`config.mk`:
```
export PLATFORM = asap7
export DESIGN_NAME = pipe_stage_reg
export DESIGN_NICKNAME = d
export VERILOG_FILES = /design/src/rtl/pipe_pkg.sv /design/src/rtl/pipe_stage_reg_sat_counter.sv /design/src/rtl/pipe_stage_reg.sv
export SDC_FILE = /design/constraint.sdc
export NUM_CORES = 1
export LEC_CHECK = 0
export ABC_CLOCK_PERIOD_IN_PS = 370
export BUFFER_PORTS_ARGS = -buffer_cell BUFx3_ASAP7_75t_R
export CORE_MARGIN = 1
export CORE_UTILIZATION = 56
export CORNER = TC
export DETAILED_ROUTE_END_ITERATION = 16
export GPL_TIMING_DRIVEN = 1
export PLACE_DENSITY = 0.82
export SLEW_MARGIN = 30
export SYNTH_ARGS = -nofsm -noshare
export SYNTH_HDL_FRONTEND = slang
export SYNTH_SLANG_ARGS = --single-unit
export TNS_END_PERCENT = 20
```
`constraint.sdc`:
```
# times in ps, capacitances in fF
create_clock -name clk -period 370 [get_ports clk]
set_clock_uncertainty 5 [all_clocks]
set_input_delay 74 -clock clk [delete_from_list [all_inputs] [get_ports clk]]
set_output_delay 74 -clock clk [all_outputs]
set_load 2 [all_outputs]
```
`src/rtl/pipe_pkg.sv`:
```
// Shared definitions for the pipeline stage register and its statistics counters.
package pipe_pkg;

    // Held-beat state. The encoding doubles as the occupancy count.
    typedef enum logic [1:0] {
        EMPTY = 2'd0,
        ONE   = 2'd1,
        TWO   = 2'd2
    } pipe_state_e;

    // Default width of each statistics counter.
    localparam int CNT_W_DEFAULT = 16;

endpackage

```
`src/rtl/pipe_stage_reg_sat_counter.sv`:
```
// Saturating up-counter used for the stage statistics.
module sat_counter #(
    parameter int W = 16
) (
    input  logic         clk,
    input  logic         rst,
    input  logic         inc,
    output logic [W-1:0] count
);

    // Count up on inc, sticking at all-ones instead of wrapping.
    always_ff @(posedge clk) begin
        if (rst) begin
            count <= '0;
        end else if (inc && (count != {W{1'b1}})) begin
            count <= count + W'(1);
        end
    end

endmodule

```
`src/rtl/pipe_stage_reg.sv`:
```
// Pipeline stage register with an optional 2-entry skid buffer, flush and
// stall/flush statistics.
//
// Handshake: a beat moves upstream on a cycle where in_valid && in_ready and
// downstream where out_valid && out_ready. Once out_valid is raised, out_data
// stays stable until the beat drains or a flush/reset removes it; out_valid
// never depends on out_ready. Flush and reset win over any transfer in the
// same cycle, but a downstream handshake in a flush cycle still counts as
// consumed.
module pipe_stage_reg
    import pipe_pkg::*;
#(
    parameter int                DATA_W   = 96,
    parameter int                SKID     = 1,
    parameter int                CNT_W    = CNT_W_DEFAULT,
    parameter logic [DATA_W-1:0] RST_DATA = '0
) (
    input  logic              clk,
    input  logic              rst,
    input  logic              in_valid,
    input  logic [DATA_W-1:0] in_data,
    output logic              in_ready,
    output logic              out_valid,
    output logic [DATA_W-1:0] out_data,
    input  logic              out_ready,
    input  logic              flush,
    output logic [1:0]        occupancy,
    output logic [CNT_W-1:0]  stall_cnt,
    output logic [CNT_W-1:0]  flush_cnt,
    output logic [1:0]        state_dbg
);

    pipe_state_e       state_q;
    pipe_state_e       state_d;
    logic [DATA_W-1:0] out_data_q;
    logic              accept;
    logic              drain;

    assign accept    = in_valid && in_ready;
    assign drain     = out_valid && out_ready;
    assign out_valid = (state_q != EMPTY);
    assign out_data  = out_data_q;
    assign occupancy = state_q;
    assign state_dbg = state_q;

    generate
        if (SKID != 0) begin : g_skid
            logic [DATA_W-1:0] skid_q;
            logic              in_ready_q;
            logic              load_out;
            logic              load_skid;
            logic              move_skid;

            // Next state and data-path enables for the two-entry buffer.
            always_comb begin
                state_d   = state_q;
                load_out  = 1'b0;
                load_skid = 1'b0;
                move_skid = 1'b0;
                if (flush) begin
                    state_d = EMPTY;
                end else begin
                    case (state_q)
                        EMPTY: begin
                            if (accept) begin
                                state_d  = ONE;
                                load_out = 1'b1;
                            end
                        end
                        ONE: begin
                            if (accept && drain) begin
                                load_out = 1'b1;
                            end else if (accept) begin
                                state_d   = TWO;
                                load_skid = 1'b1;
                            end else if (drain) begin
                                state_d = EMPTY;
                            end
                        end
                        TWO: begin
                            if (drain) begin
                                state_d   = ONE;
                                move_skid = 1'b1;
                            end
                        end
                        default: state_d = EMPTY;
                    endcase
                end
            end

            // State, output/skid registers and the registered ready flag.
            always_ff @(posedge clk) begin
                if (rst) begin
                    state_q    <= EMPTY;
                    out_data_q <= RST_DATA;
                    skid_q     <= '0;
                    in_ready_q <= 1'b1;
                end else begin
                    state_q    <= state_d;
                    in_ready_q <= (state_d != TWO);
                    if (load_out) begin
                        out_data_q <= in_data;
                    end else if (move_skid) begin
                        out_data_q <= skid_q;
                    end
                    if (load_skid) begin
                        skid_q <= in_data;
                    end
                end
            end

            // Ready comes from a flop; it is only masked while reset is held.
            assign in_ready = in_ready_q && !rst;
        end else begin : g_single
            logic load_out;

            // Next state for the single-register variant.
            always_comb begin
                state_d  = state_q;
                load_out = 1'b0;
                if (flush) begin
                    state_d = EMPTY;
                end else if (accept) begin
                    state_d  = ONE;
                    load_out = 1'b1;
                end else if (drain) begin
                    state_d = EMPTY;
                end
            end

            // State and output register.
            always_ff @(posedge clk) begin
                if (rst) begin
                    state_q    <= EMPTY;
                    out_data_q <= RST_DATA;
                end else begin
                    state_q <= state_d;
                    if (load_out) begin
                        out_data_q <= in_data;
                    end
                end
            end

            // Full throughput without a skid entry needs ready to follow out_ready.
            assign in_ready = !out_valid || out_ready;
        end
    endgenerate

    sat_counter #(
        .W (CNT_W)
    ) u_stall_cnt (
        .clk   (clk),
        .rst   (rst),
        .inc   (out_valid && !out_ready),
        .count (stall_cnt)
    );

    sat_counter #(
        .W (CNT_W)
    ) u_flush_cnt (
        .clk   (clk),
        .rst   (rst),
        .inc   (flush && (state_q != EMPTY)),
        .count (flush_cnt)
    );

endmodule

```
**Yosys cells after proc, flatten, opt, wreduce, memory -nomap -nowiden**

Index checks and enable logic that the tools add are counted.
Widths: inputs -> output; s select.

- Add/subtract/negate cells: 2
- Equal/unequal tests: 5
- Multiplexer cells: 19
- Reduce and logical (&&, ||, !) cells: 13

Operators with widths:

| operator | count |
|---|---|
| $mux 96 | 2 |
| $add 16x1->16 const B | 2 |
| $ne 16x16->1 const B | 2 |
| $mux 2 | 6 |
| $mux 1 | 9 |
| $logic_and 1x1->1 | 8 |
| $pmux 2 s3 | 1 |
| $reduce_bool 2->1 | 2 |
| $eq 2x1->1 const B | 1 |
| $eq 2x2->1 const B | 1 |
| $logic_not 1->1 | 2 |
| $logic_not 2->1 | 1 |
| $ne 2x2->1 const B | 1 |
| $pmux 1 s2 | 1 |

- Register bits: 227
- Input bits: 101
- Output and inout bits: 134
- Logic and storage cells: 45

**Depth between registers and ports, before layout**

Gate-level depths: netlist of the first run.

- Depth after elaboration: 8
- Gate-level depth with buffers: 8
- Gate-level depth less buffers: 5

**By module**

Synthesis of the first run repeated with hierarchy kept, for this count alone.

- Cell total of the unflattened synthesis: 1205
- Area total of the unflattened synthesis: 166.664 um2

Modules (own cells, without submodules):

| module | times used | cells an instance | area each (um2) | sequential area each (um2) |
|---|---|---|---|---|
| pipe_stage_reg | 1 | 1015 | 140.507 | 56.862 |
| sat_counter | 2 | 95 | 13.078 | 4.666 |

**Worst setup path after synthesis of the first run**

OpenSTA, ideal clock, no wires.

- Kind: input port to flip-flop
- Start: in flush
- End: reg out_data_q[10] (netlist: out_data[10])
- Library setup time: 5.7 ps
- Data arrival time: 279.7 ps
- Data required time: 359.3 ps
- Slack: 79.6 ps
- Cell stages on the path: 8
- Path buffers: 3
- Cells stage by stage: BUFx4f > NOR2x1 > AND4x2 > NAND2x2 > BUFx3 > BUFx3 > OA211x2 > OA21x2

- Word-level cells in the longest chain between the ends: 2
- Elaborated cells between the ends (all ways): 4
- Those cells by class: mux: 3; reduce/logical: 1

Ends and longest elaborated chain:

| what | line | RTL |
|---|---|---|
| from (decl) | pipe_stage_reg.sv:26 | `input logic flush,` |
| $mux 1 | pipe_stage_reg.sv:60 | `if (flush) begin` |
| $mux 96 / $reduce_bool 2->1 (equally long branches) | -- |  |
| to (signal assigned) | pipe_stage_reg.sv:102 | `out_data_q <= in_data;` |
| to (signal assigned) | pipe_stage_reg.sv:104 | `out_data_q <= skid_q;` |
| to (decl) | pipe_stage_reg.sv:35 | `logic [DATA_W-1:0] out_data_q;` |

Parallel ways exist; a longest one is shown, timed or not.
A chain may end at the register's enable or synchronous reset.

**Worst setup path in the final report of the first run**

- Start: reg g_skid.in_ready_q
- End: reg out_data_q[38] (netlist: out_data[38])

- Word-level cells in the longest chain between the ends: 7
- Elaborated cells between the ends (all ways): 9
- Those cells by class: mux: 5; reduce/logical: 4

Ends and longest elaborated chain:

| what | line | RTL |
|---|---|---|
| from (decl) | pipe_stage_reg.sv:49 | `logic in_ready_q;` |
| from (signal assigned) | pipe_stage_reg.sv:100 | `in_ready_q <= (state_d != TWO);` |
| $logic_and 1x1->1 * | pipe_stage_reg.sv:113 | `assign in_ready = in_ready_q && !rst;` |
| $logic_and 1x1->1 * | pipe_stage_reg.sv:39 | `assign accept = in_valid && in_ready;` |
| $logic_and 1x1->1 | pipe_stage_reg.sv:71 | `if (accept && drain) begin` |
| $mux 1 | pipe_stage_reg.sv:71 |  |
| $pmux 1 s2 * | pipe_stage_reg.sv:63 | `case (state_q)` |
| $mux 1 * | pipe_stage_reg.sv:60 |  |
| $mux 96 / $reduce_bool 2->1 (equally long branches) | -- |  |

Every way passes the cells marked *; elsewhere a longest branch is shown, timed or not.

==> results of run 1 <==
[cells in the final DEF, fill, tap and decap left out, types with 4 or more instances in the layout]
master      n
BUFx4f      6
OR5x1       5
OA211x2   196
AND3x1    112
OR4x1      12
NAND2x1   104
NOR2x1     11
OR3x1      19
AO21x1    105
BUFx8      24
BUFx6f     14
BUFx2     110
INVx1     232
AND4x1      4
AND2x2      9
XNOR2x2     7
OR2x2       9
NAND2x2     4
OAI21x1     5
DFFHQNx1  227
BUFx3     241
OA21x2     99
[registers in the layout, indices dropped and copies added, names as in the netlist]
register	cells
occupancy	2
out_data	96
u_stall_cnt.count	16
g_skid.in_ready_q	1
u_flush_cnt.count	16
g_skid.skid_q	96
[cell type report]
type	count	area [um^2]	share of cell area [%]
timing repair buffer	356	31.2	16.5
multi-input combinational	713	71.5	37.8
clock buffer	46	6.42	3.39
tap	122	3.56	1.88
clock inverter	2	0.146	0.0771
sequential	227	66.2	35.0
inverter	233	10.2	5.41
[worst max path at each step]
stage                     slack (ps)               from           end  depth (start not counted)
after floorplan                   80              flush  out_data[10]                          8
after detailed placement          30              flush  out_data[50]                          7
after global placement            33              flush  out_data[40]                          7
final                            -54  g_skid.in_ready_q  out_data[38]                          6
after global routing              22       occupancy[1]     out_valid                          3
after CTS                         32       occupancy[1]     out_valid                          3
[stage by stage]
step                      hold slack, ps  setup TNS (ps)  utilization [%]
final                               18.2           -1903             69.1
after global routing                11.3               0             69.1
after CTS                         0.0109               0             68.0
after detailed placement            52.4               0             64.0
after global placement              52.1               0             64.0
after floorplan                     49.6               0                -
[critical path, delay by kind of cell, from the launching register on]
| kind | cells | cell delay [ps] |
|---|---|---|
| flops | 1 | 62 |
| simple gates | 2 | 79 |
| buf+inv | 3 | 128 |
| compound gates | 1 | 23 |
[layer usage]
| layer | share of wire (%) | up-vias |
|---|---|---|
| M1 | - | 4869 |
| M2 | 35 | 6386 |
| M3 | 48 | 842 |
| M4 | 12 | 167 |
| M5 | 4.4 | 0 |
| M6 | 0 | 0 |
| M7 | 0 | - |
[where the power goes]
group	internal [uW]	switching (uW)
logic	88.6	71.2
clock network	315	258
registers	747	8.86
[kinds of logic after synthesis]
logic type	Yosys count	share of synthesized area, %
buf+inv	345	11.9
xor+xnor	7	0.719
compound gates	413	28.1
simple gates	293	16.9
flops	227	42.4
[what timing repair did]
item                                   CTS  global route
setup endpoints to repair                0            14
resized for setup                        0             3
hold buffers                            60            39
setup buffers                            0             0
endpoints found under the hold margin   60            39
==> impl_metrics.env, run 1 <==
export IMPL_status="finished, violations left"
export IMPL_violations="slew limit, setup timing"
export IMPL_grt_overflow=0
export IMPL_synth_most_common_cell="INVx1"
export IMPL_grt_pass1_wl_um=5360
export IMPL_num_nets_final=1659
export IMPL_ff2ff_setup_slack_ps=-54
export IMPL_ys_ff_latch=227
export IMPL_period_needed_ps=424
export IMPL_syn_num_nets=1386
export IMPL_dp_hpwl_um=2160
export IMPL_drv_cap=0
export IMPL_setup_viol=38
export IMPL_syn_instance_count=1285
export IMPL_ys_top_cells_by_area="DFFHQNx1 42%, OA211x2 15%, INVx1 6.5%, OA21x2 6.5%, AND3x1 6.3%"
export IMPL_route_m4_wl_um=419
export IMPL_clkTransAtPathRegs_ps=16
export IMPL_use_m2_pct=26.3
export IMPL_instances_no_fill=1699
export IMPL_dr_wl_m3_um=1630
export IMPL_irDropWorstVdd_mv=6.39
export IMPL_grt_pass1_vias=11379
export IMPL_path_max_fanout=156
export IMPL_cts_sinks=227
export IMPL_wire_per_inst_um=2.00
export IMPL_die_x_um=18.7
export IMPL_max_stage_delay_ps=68
export IMPL_yosysSeqAreaShare_pct=42.4
export IMPL_synth_area_per_cell_um2=0.121
export IMPL_crit_required_ps=448
export IMPL_ant_nets=0
export IMPL_cp_end_kind="flop"
export IMPL_post_place_cells=1552
export IMPL_fin_area_um2=189
export IMPL_synth_flop_cell="DFFHQNx1"
export IMPL_ff2ff_path_depth=6
export IMPL_placed_area_um2=175
export IMPL_hold_start="in_data[74]"
export IMPL_viasPerCell=7.22
export IMPL_max_freq_mhz=2360
export IMPL_numCtsBuffers=27
export IMPL_routed_wl_um=3390
export IMPL_setup_slack_ps=-54.2
export IMPL_cts_max_level=1
export IMPL_drv_slew=22
export IMPL_hold_viol=0
export IMPL_die_h_um=18.7
export IMPL_portBuffers=234
export IMPL_area_growth_pct=21.2
export IMPL_relSlewSlack_pct=-1.67
export IMPL_first_iter_violations=352
export IMPL_ys_warn_count=1
export IMPL_finalPower_uw=1490
export IMPL_floorplan_initialDensity_pct=57.0
export IMPL_diodes=0
export IMPL_critPathKind="reg -> reg"
export IMPL_ys_types=25
export IMPL_syn_area_um2=156
export IMPL_grt_usage_pct=11.4
export IMPL_reg2reg_to="out_data[38]"
export IMPL_m2Wirelength_um=1190
export IMPL_use_m4_pct=3.65
export IMPL_worst_pin_slew_ps=325
export IMPL_rsz0062_at_grt="no"
export IMPL_cts_root_buf="BUFx4"
export IMPL_r2r_start="g_skid.in_ready_q"
export IMPL_powerDensity_nw_per_um2=7870
export IMPL_clock_latency_ps=99
export IMPL_synthTopCellsByCount="233 x INVx1, 227 x DFFHQNx1, 196 x OA211x2"
export IMPL_critPathLaunchType="flop"
export IMPL_io_pins=235
export IMPL_die_area_um2=349
export IMPL_crit_slowest_cell="BUFx6f"
export IMPL_min_path_type="in -> reg"
export IMPL_first_pass_iters=4
export IMPL_drive_gt1_share_pct=46.4
export IMPL_path_cells="INVx1 -> AND4x2 -> BUFx24 -> BUFx6f -> AND3x1 -> OA21x2"
export IMPL_use_m3_pct=22.3
export IMPL_hold_depth=3
export IMPL_gp_congestion=0.550
export IMPL_place_worst_setup_slack_ps=29.8
export IMPL_synth_top_area_share_pct=42.4
export IMPL_cts_tree="built"
export IMPL_cp_data_arrival_time_ps=502
export IMPL_core_area_um2=274
export IMPL_hold_end="g_skid.skid_q[74]"
export IMPL_nFillCells=1348
export IMPL_p_leak_uw=0.206
export IMPL_drc=0
export IMPL_yosysTopAreaCell="DFFHQNx1"
export IMPL_grt_max_degree=157
export IMPL_clockBufferDepth=3
export IMPL_min_period_over_period_pct=115
export IMPL_synth_async_sr_flop_share_pct=0
export IMPL_num_vias=12264
export IMPL_busiest_layer="M2"
export IMPL_row_count=61
(Power assumes the default switching activity.)
==> run 2: changes to the inputs <==
--- a/config.mk
+++ b/config.mk
@@ -5,15 +5,16 @@
 export SDC_FILE = /design/constraint.sdc
 export NUM_CORES = 1
 export LEC_CHECK = 0
+export ABC_AREA = 1
 export ABC_CLOCK_PERIOD_IN_PS = 370
 export BUFFER_PORTS_ARGS = -buffer_cell BUFx3_ASAP7_75t_R
 export CORE_MARGIN = 1
-export CORE_UTILIZATION = 56
+export CORE_UTILIZATION = 58
 export CORNER = TC
 export DETAILED_ROUTE_END_ITERATION = 16
 export GPL_TIMING_DRIVEN = 1
-export PLACE_DENSITY = 0.82
-export SLEW_MARGIN = 30
+export PLACE_DENSITY = 0.83
+export SLEW_MARGIN = 40
 export SYNTH_ARGS = -nofsm -noshare
 export SYNTH_HDL_FRONTEND = slang
 export SYNTH_SLANG_ARGS = --single-unit
==> run 2 against run 1 <==
  * Cell area is 11% higher
  * Clock power is 5.2% higher
  * Die area is 10% higher
  * Largest power group unchanged
  * Sequential power is 2.8% higher
  * The run now ends clean
  * Combinational power is 46% higher
==> impl_metrics.env, run 2 <==
export IMPL_drv_cap=0
export IMPL_num_vias=12334
export IMPL_grt_pass1_vias=12068
export IMPL_status="complete, no violations"
export IMPL_ys_types=26
export IMPL_period_needed_ps=361
export IMPL_grt_max_degree=109
export IMPL_grt_pass1_wl_um=5500
export IMPL_worst_pin_slew_ps=204
export IMPL_min_path_type="in -> reg"
export IMPL_rsz0062_at_grt="no"
export IMPL_clock_latency_ps=100
export IMPL_hold_viol=0
export IMPL_setup_viol=0
export IMPL_ys_ff_latch=227
export IMPL_viasPerCell=6.50
export IMPL_cts_sinks=227
export IMPL_critPathLaunchType="flop"
export IMPL_die_x_um=19.6
export IMPL_cp_data_arrival_time_ps=445
export IMPL_area_growth_pct=16.8
export IMPL_post_route_util_pct=69.4
export IMPL_syn_instance_count=1453
export IMPL_synth_flop_cell="DFFHQNx1"
export IMPL_gp_congestion=0.534
export IMPL_syn_num_nets=1554
export IMPL_row_count=64
export IMPL_path_cells="NAND2x1 -> NOR2x2 -> BUFx10 -> NAND2x1 -> OAI21x1 -> OAI21x1 -> AOI21x1"
export IMPL_io_pins=235
export IMPL_drc=0
export IMPL_drv_slew=0
export IMPL_grt_overflow=0
export IMPL_diodes=0
export IMPL_max_stage_delay_ps=80
export IMPL_crit_required_ps=455
export IMPL_yosysSeqAreaShare_pct=36.7
export IMPL_ant_nets=0
export IMPL_min_period_over_period_pct=97.4
export IMPL_crit_slowest_cell="DFFHQNx1"
export IMPL_fin_tns_setup_ps=0
export IMPL_critPathKind="reg -> reg"
export IMPL_numCtsBuffers=27
export IMPL_first_iter_violations=270
export IMPL_grt_usage_pct=10.6
export IMPL_max_freq_mhz=2770
export IMPL_ff2ff_path_depth=7
export IMPL_ys_warn_count=1
export IMPL_cts_root_buf="BUFx4"
export IMPL_synth_top_area_share_pct=36.7
export IMPL_core_area_um2=303
export IMPL_wire_per_inst_um=1.77
export IMPL_synthTopCellsByCount="334 x INVx1, 227 x DFFHQNx1, 225 x AOI21x1"
export IMPL_syn_area_um2=180
export IMPL_dp_hpwl_um=2330
export IMPL_hold_depth=4
export IMPL_final_common_cell="INVx1"
export IMPL_portBuffers=234
export IMPL_drive_gt1_share_pct=31.2
export IMPL_num_nets_final=1851
export IMPL_clockBufferDepth=3
export IMPL_path_max_fanout=77
export IMPL_cp_end_kind="flop"
export IMPL_synth_async_sr_flop_share_pct=0
export IMPL_die_h_um=19.6
export IMPL_clkTransAtPathRegs_ps=17
export IMPL_die_area_um2=385
export IMPL_synth_area_per_cell_um2=0.124
export IMPL_cts_max_level=1
export IMPL_routed_wl_um=3370
export IMPL_p_leak_uw=0.205
export IMPL_cts_tree="built"
export IMPL_floorplan_initialDensity_pct=59.4
export IMPL_powerDensity_nw_per_um2=7670
export IMPL_first_pass_iters=3
export IMPL_relSlewSlack_pct=36.2
export IMPL_ys_top_cells_by_area="DFFHQNx1 37%, AOI21x1 15%, OAI21x1 14%, INVx1 8.1%, NAND2x1 6.4%"
export IMPL_synth_most_common_cell="INVx1"
export IMPL_yosysTopAreaCell="DFFHQNx1"
export IMPL_irDropWorstVdd_mv=2.67
export IMPL_final_cell_mix="334 x INVx1, 246 x BUFx3, 227 x DFFHQNx1, 225 x AOI21x1, 215 x OAI21x1"
==> run 2: cell count changes in the layout (fill, tap and decap cells not counted), sizes merged, moves of 62 or more <==
cell,before,now
AND3,112,5
INV,235,344
OAI21,5,215
NOR2,11,73
AOI21,3,225
AO21,106,9
OA211,196,0
==> run 2: timing repair <==
item,4_1_cts,5_1_grt
setup endpoints to repair,0,0
gates resized for setup,0,0
hold buffers,96,0
setup buffers,0,0
hold endpoints to repair,96,0
==> run 2: final timing paths <==
kind | start | end | slack, ps
setup / recovery | occupancy[0] | out_data[66] | 9
setup reg to reg | occupancy[0] | out_data[66] | 9
hold reg to reg | u_stall_cnt.count[15] | u_stall_cnt.count[15] | 54
hold / removal | in_data[73] | out_data[73] | 9
==> run 2: cells by family (layout without fill, tap and decap cells) <==
kind of cell	after synthesis	count (layout)	synth area share, %
flip-flops	227	227	36.7
AO/OA/AOI/OAI	547	547	34.5
buffers and inverters	435	752	15.9
AND/OR/NAND/NOR	237	237	12.3
XOR/XNOR	7	7	0.623
==> run 2: cell type report <==
cell class                 instances  area [um^2]
clock buffer                      44         6.66
clock inverter                     5        0.365
fill                            1492         92.9
inverter                         339         15.0
multi-input combinational        791         85.3
sequential                       227         66.2
tap                              128         3.73
timing repair buffer             364         33.1
==> run 2: stage by stage <==
step | power (uW) | hold WS (ps) | instance area (um^2) | setup WS (ps) | std cells
4_1_cts | 1620 | 4.66 | 209 | 55.9 | 1895
3_5_place_dp | 1020 | 54.7 | 195 | 53.0 | 1750
3_3_place_gp | 1010 | 54.7 | 195 | 58.2 | 1750
5_1_grt | 1660 | 3.34 | 210 | 7.09 | 1898
2_1_floorplan | 952 | 52.2 | 180 | 109 | 1453
6_report | 1610 | 8.78 | 210 | 9.46 | 1898
==> run 2: routing by layer <==
metal	wire length, um	up-vias	share of wire [%]	global-route usage [%]
M1	-	5094	-	-
M6	0	2	0	0
M2	1240	6505	37	23.7
M5	192	2	5.7	3.63
M7	0	-	0	0
M4	280	175	8.3	2.39
M3	1650	556	49	21.7
==> run 2: critical path, delay by kind of cell (launching register included) <==
kind	cells	cell delay, ps
AO/OA/AOI/OAI	3	51
buffers and inverters	1	42
flip-flops	1	80
AND/OR/NAND/NOR	3	112
==> run 2: power breakdown <==
part           switching [uW]  internal (uW)
clock network             266            337
registers                17.2            759
logic                     127            107
total                     410           1200
==> run 3: changes to the inputs <==
--- a/config.mk
+++ b/config.mk
@@ -6,7 +6,7 @@
 export NUM_CORES = 1
 export LEC_CHECK = 0
 export ABC_AREA = 1
-export ABC_CLOCK_PERIOD_IN_PS = 370
+export ABC_CLOCK_PERIOD_IN_PS = 390
 export BUFFER_PORTS_ARGS = -buffer_cell BUFx3_ASAP7_75t_R
 export CORE_MARGIN = 1
 export CORE_UTILIZATION = 58
==> constraint.sdc (replaced) <==
# times in ps, capacitances in fF
create_clock -name clk -period 390 [get_ports clk]
set_clock_uncertainty 5 [all_clocks]
set_input_delay 78 -clock clk [delete_from_list [all_inputs] [get_ports clk]]
set_output_delay 78 -clock clk [all_outputs]
set_load 2 [all_outputs]
==> run 3 against run 2 <==
  * Sequential cell count unchanged
  * Fmax up 8.5%
  * Total power down 8.4%
  * Critical endpoint is now g_skid.skid_q[9]
  * Largest cell class unchanged
  * Non-clock buffer count down 4
  * Global-route usage down 0.13 points
  * Critical path type unchanged
==> impl_metrics.env, run 3 (synthesized netlist as in run 2, its figures left out) <==
export IMPL_final_cell_mix="334 x INVx1, 246 x BUFx3, 227 x DFFHQNx1, 225 x AOI21x1, 215 x OAI21x1"
export IMPL_hold_depth=4
export IMPL_ff2ff_setup_slack_ps=58
export IMPL_placed_area_um2=194
export IMPL_die_h_um=19.6
export IMPL_diodes=0
export IMPL_period_needed_ps=332
export IMPL_numCtsBuffers=28
export IMPL_floorplan_initialDensity_pct=59.4
export IMPL_grt_pass1_vias=12016
export IMPL_core_area_um2=303
export IMPL_clock_latency_ps=98
export IMPL_cp_end_kind="flop"
export IMPL_portBuffers=234
export IMPL_path_cells="INVx3 -> NOR2x1 -> NAND2x2 -> NOR2x2 -> BUFx10 -> AOI21x1 -> OA21x2"
export IMPL_cp_data_arrival_time_ps=409
export IMPL_clkTransAtPathRegs_ps=16
export IMPL_hold_start="in_data[33]"
export IMPL_nFillCells=1473
export IMPL_path_max_fanout=92
export IMPL_drive_gt1_share_pct=30.8
export IMPL_area_growth_pct=15.6
export IMPL_viasPerCell=6.50
export IMPL_min_period_over_period_pct=85.2
export IMPL_die_x_um=19.6
export IMPL_cts_max_level=1
export IMPL_fin_area_um2=208
export IMPL_powerDensity_nw_per_um2=7100
export IMPL_final_common_cell="INVx1"
export IMPL_first_pass_iters=4
export IMPL_m2Wirelength_um=1250
export IMPL_row_count=64
export IMPL_pwr_share_comb_pct=15.0
export IMPL_setup_viol=0
export IMPL_cts_sinks=227
export IMPL_irDropWorstVdd_mv=2.79
export IMPL_r2r_start="occupancy[1]"
export IMPL_drc=0
export IMPL_internal_power_uw=1100
export IMPL_grt_pass1_wl_um=5480
export IMPL_grt_overflow=0
export IMPL_crit_required_ps=466
export IMPL_cts_root_buf="BUFx4"
export IMPL_num_nets_final=1848
export IMPL_cp_num_buf_inv=2
export IMPL_cts_tree="built"
export IMPL_first_iter_violations=207
export IMPL_rsz0062_at_grt="no"
export IMPL_critPathLaunchType="flop"
export IMPL_critPathTopFamily="flip-flops"
export IMPL_hold_end="out_data[33]"
export IMPL_grt_usage_pct=10.4
export IMPL_num_vias=12271
export IMPL_power_switching_uw=375
export IMPL_drv_cap=0
export IMPL_routed_wl_um=3310
export IMPL_max_freq_mhz=3010
export IMPL_reg2reg_to="g_skid.skid_q[9]"
export IMPL_ant_nets=0
export IMPL_p_leak_uw=0.200
export IMPL_die_area_um2=385
export IMPL_route_m4_wl_um=270
export IMPL_grt_max_degree=109
export IMPL_min_path_type="in -> reg"
export IMPL_cts_setup_buffers=0
export IMPL_swShare_pct=25.4
export IMPL_p_clk_share_pct=35.1
export IMPL_fin_tns_setup_ps=0
export IMPL_dp_hpwl_um=2300
export IMPL_drv_slew=0
export IMPL_critPathKind="reg -> reg"
export IMPL_clockBufferDepth=3
export IMPL_gp_congestion=0.540
export IMPL_relSlewSlack_pct=22.9
export IMPL_max_stage_delay_ps=75
export IMPL_hold_viol=0
export IMPL_crit_slowest_cell="DFFHQNx1"
export IMPL_wire_per_inst_um=1.75
export IMPL_io_pins=235
export IMPL_ff2ff_path_depth=7
export IMPL_pwr_share_seq_pct=49.9
export IMPL_status="complete, no violations"
export IMPL_dr_wl_m3_um=1610
export IMPL_worst_pin_slew_ps=247
## run 3: metrics by stage
step	hold WS, ps	std cells	utilization, %	total power (uW)	worst slack [ps]
final	14.0	1888	68.7	1480	57.7
after global placement	54.4	1747	64.1	962	53.2
after floorplan	52.2	1453	-	904	129
after CTS	0.0315	1878	68.2	1480	73.3
after global routing	8.03	1888	68.7	1520	51.2
after detailed placement	56.0	1747	64.1	964	50.9
## run 3: worst max path at each step
stage / start / endpoint / depth (start not counted)
global placement: rst / out_data[65] / 8
floorplan: occupancy[1] / g_skid.skid_q[1] / 8
finish: occupancy[1] / g_skid.skid_q[9] / 7
detailed placement: rst / out_data[65] / 8
global route: occupancy[1] / g_skid.skid_q[14] / 7
CTS: u_stall_cnt.count[0] / stall_cnt[0] / 2
## run 3: final cells by class
type / instances / area, um^2 / share of cell area, %
multi-input cells: 791 / 85.3 / 41.0
flip-flops and latches: 227 / 66.2 / 31.8
repair buffers: 360 / 32.0 / 15.3
inverters: 339 / 15.0 / 7.20
clock buffers: 42 / 5.98 / 2.87
well taps: 128 / 3.73 / 1.79
clock inverters: 1 / 0.102 / 0.0490
## run 3: what timing repair did
action | CTS | global route
hold endpoints to repair | 88 | 8
hold buffers | 88 | 8
resized for setup | 0 | 0
## run 3: metal layers
metal / vias to the layer above / GRT usage, %
M6: 0 / 0
M7: - / 0
M4: 177 / 2.67
M1: 5081 / -
M3: 551 / 21.4
M2: 6460 / 23.5
M5: 2 / 3.18
## run 3: tightest hold or removal path: stages
cell and delay [ps]:
BUFx2 15, BUFx3 16, INVx1 11, AOI21x1 11
## run 3: power by group through the flow
| stage | sequential [uW] | clock, uW | combinational, uW |
|---|---|---|---|
| floorplan | 757 | 0 | 147 |
| finish | 738 | 518 | 223 |
| CTS | 738 | 523 | 220 |
| detailed placement | 760 | 0 | 204 |
| global route | 738 | 545 | 234 |
| global placement | 760 | 0 | 202 |
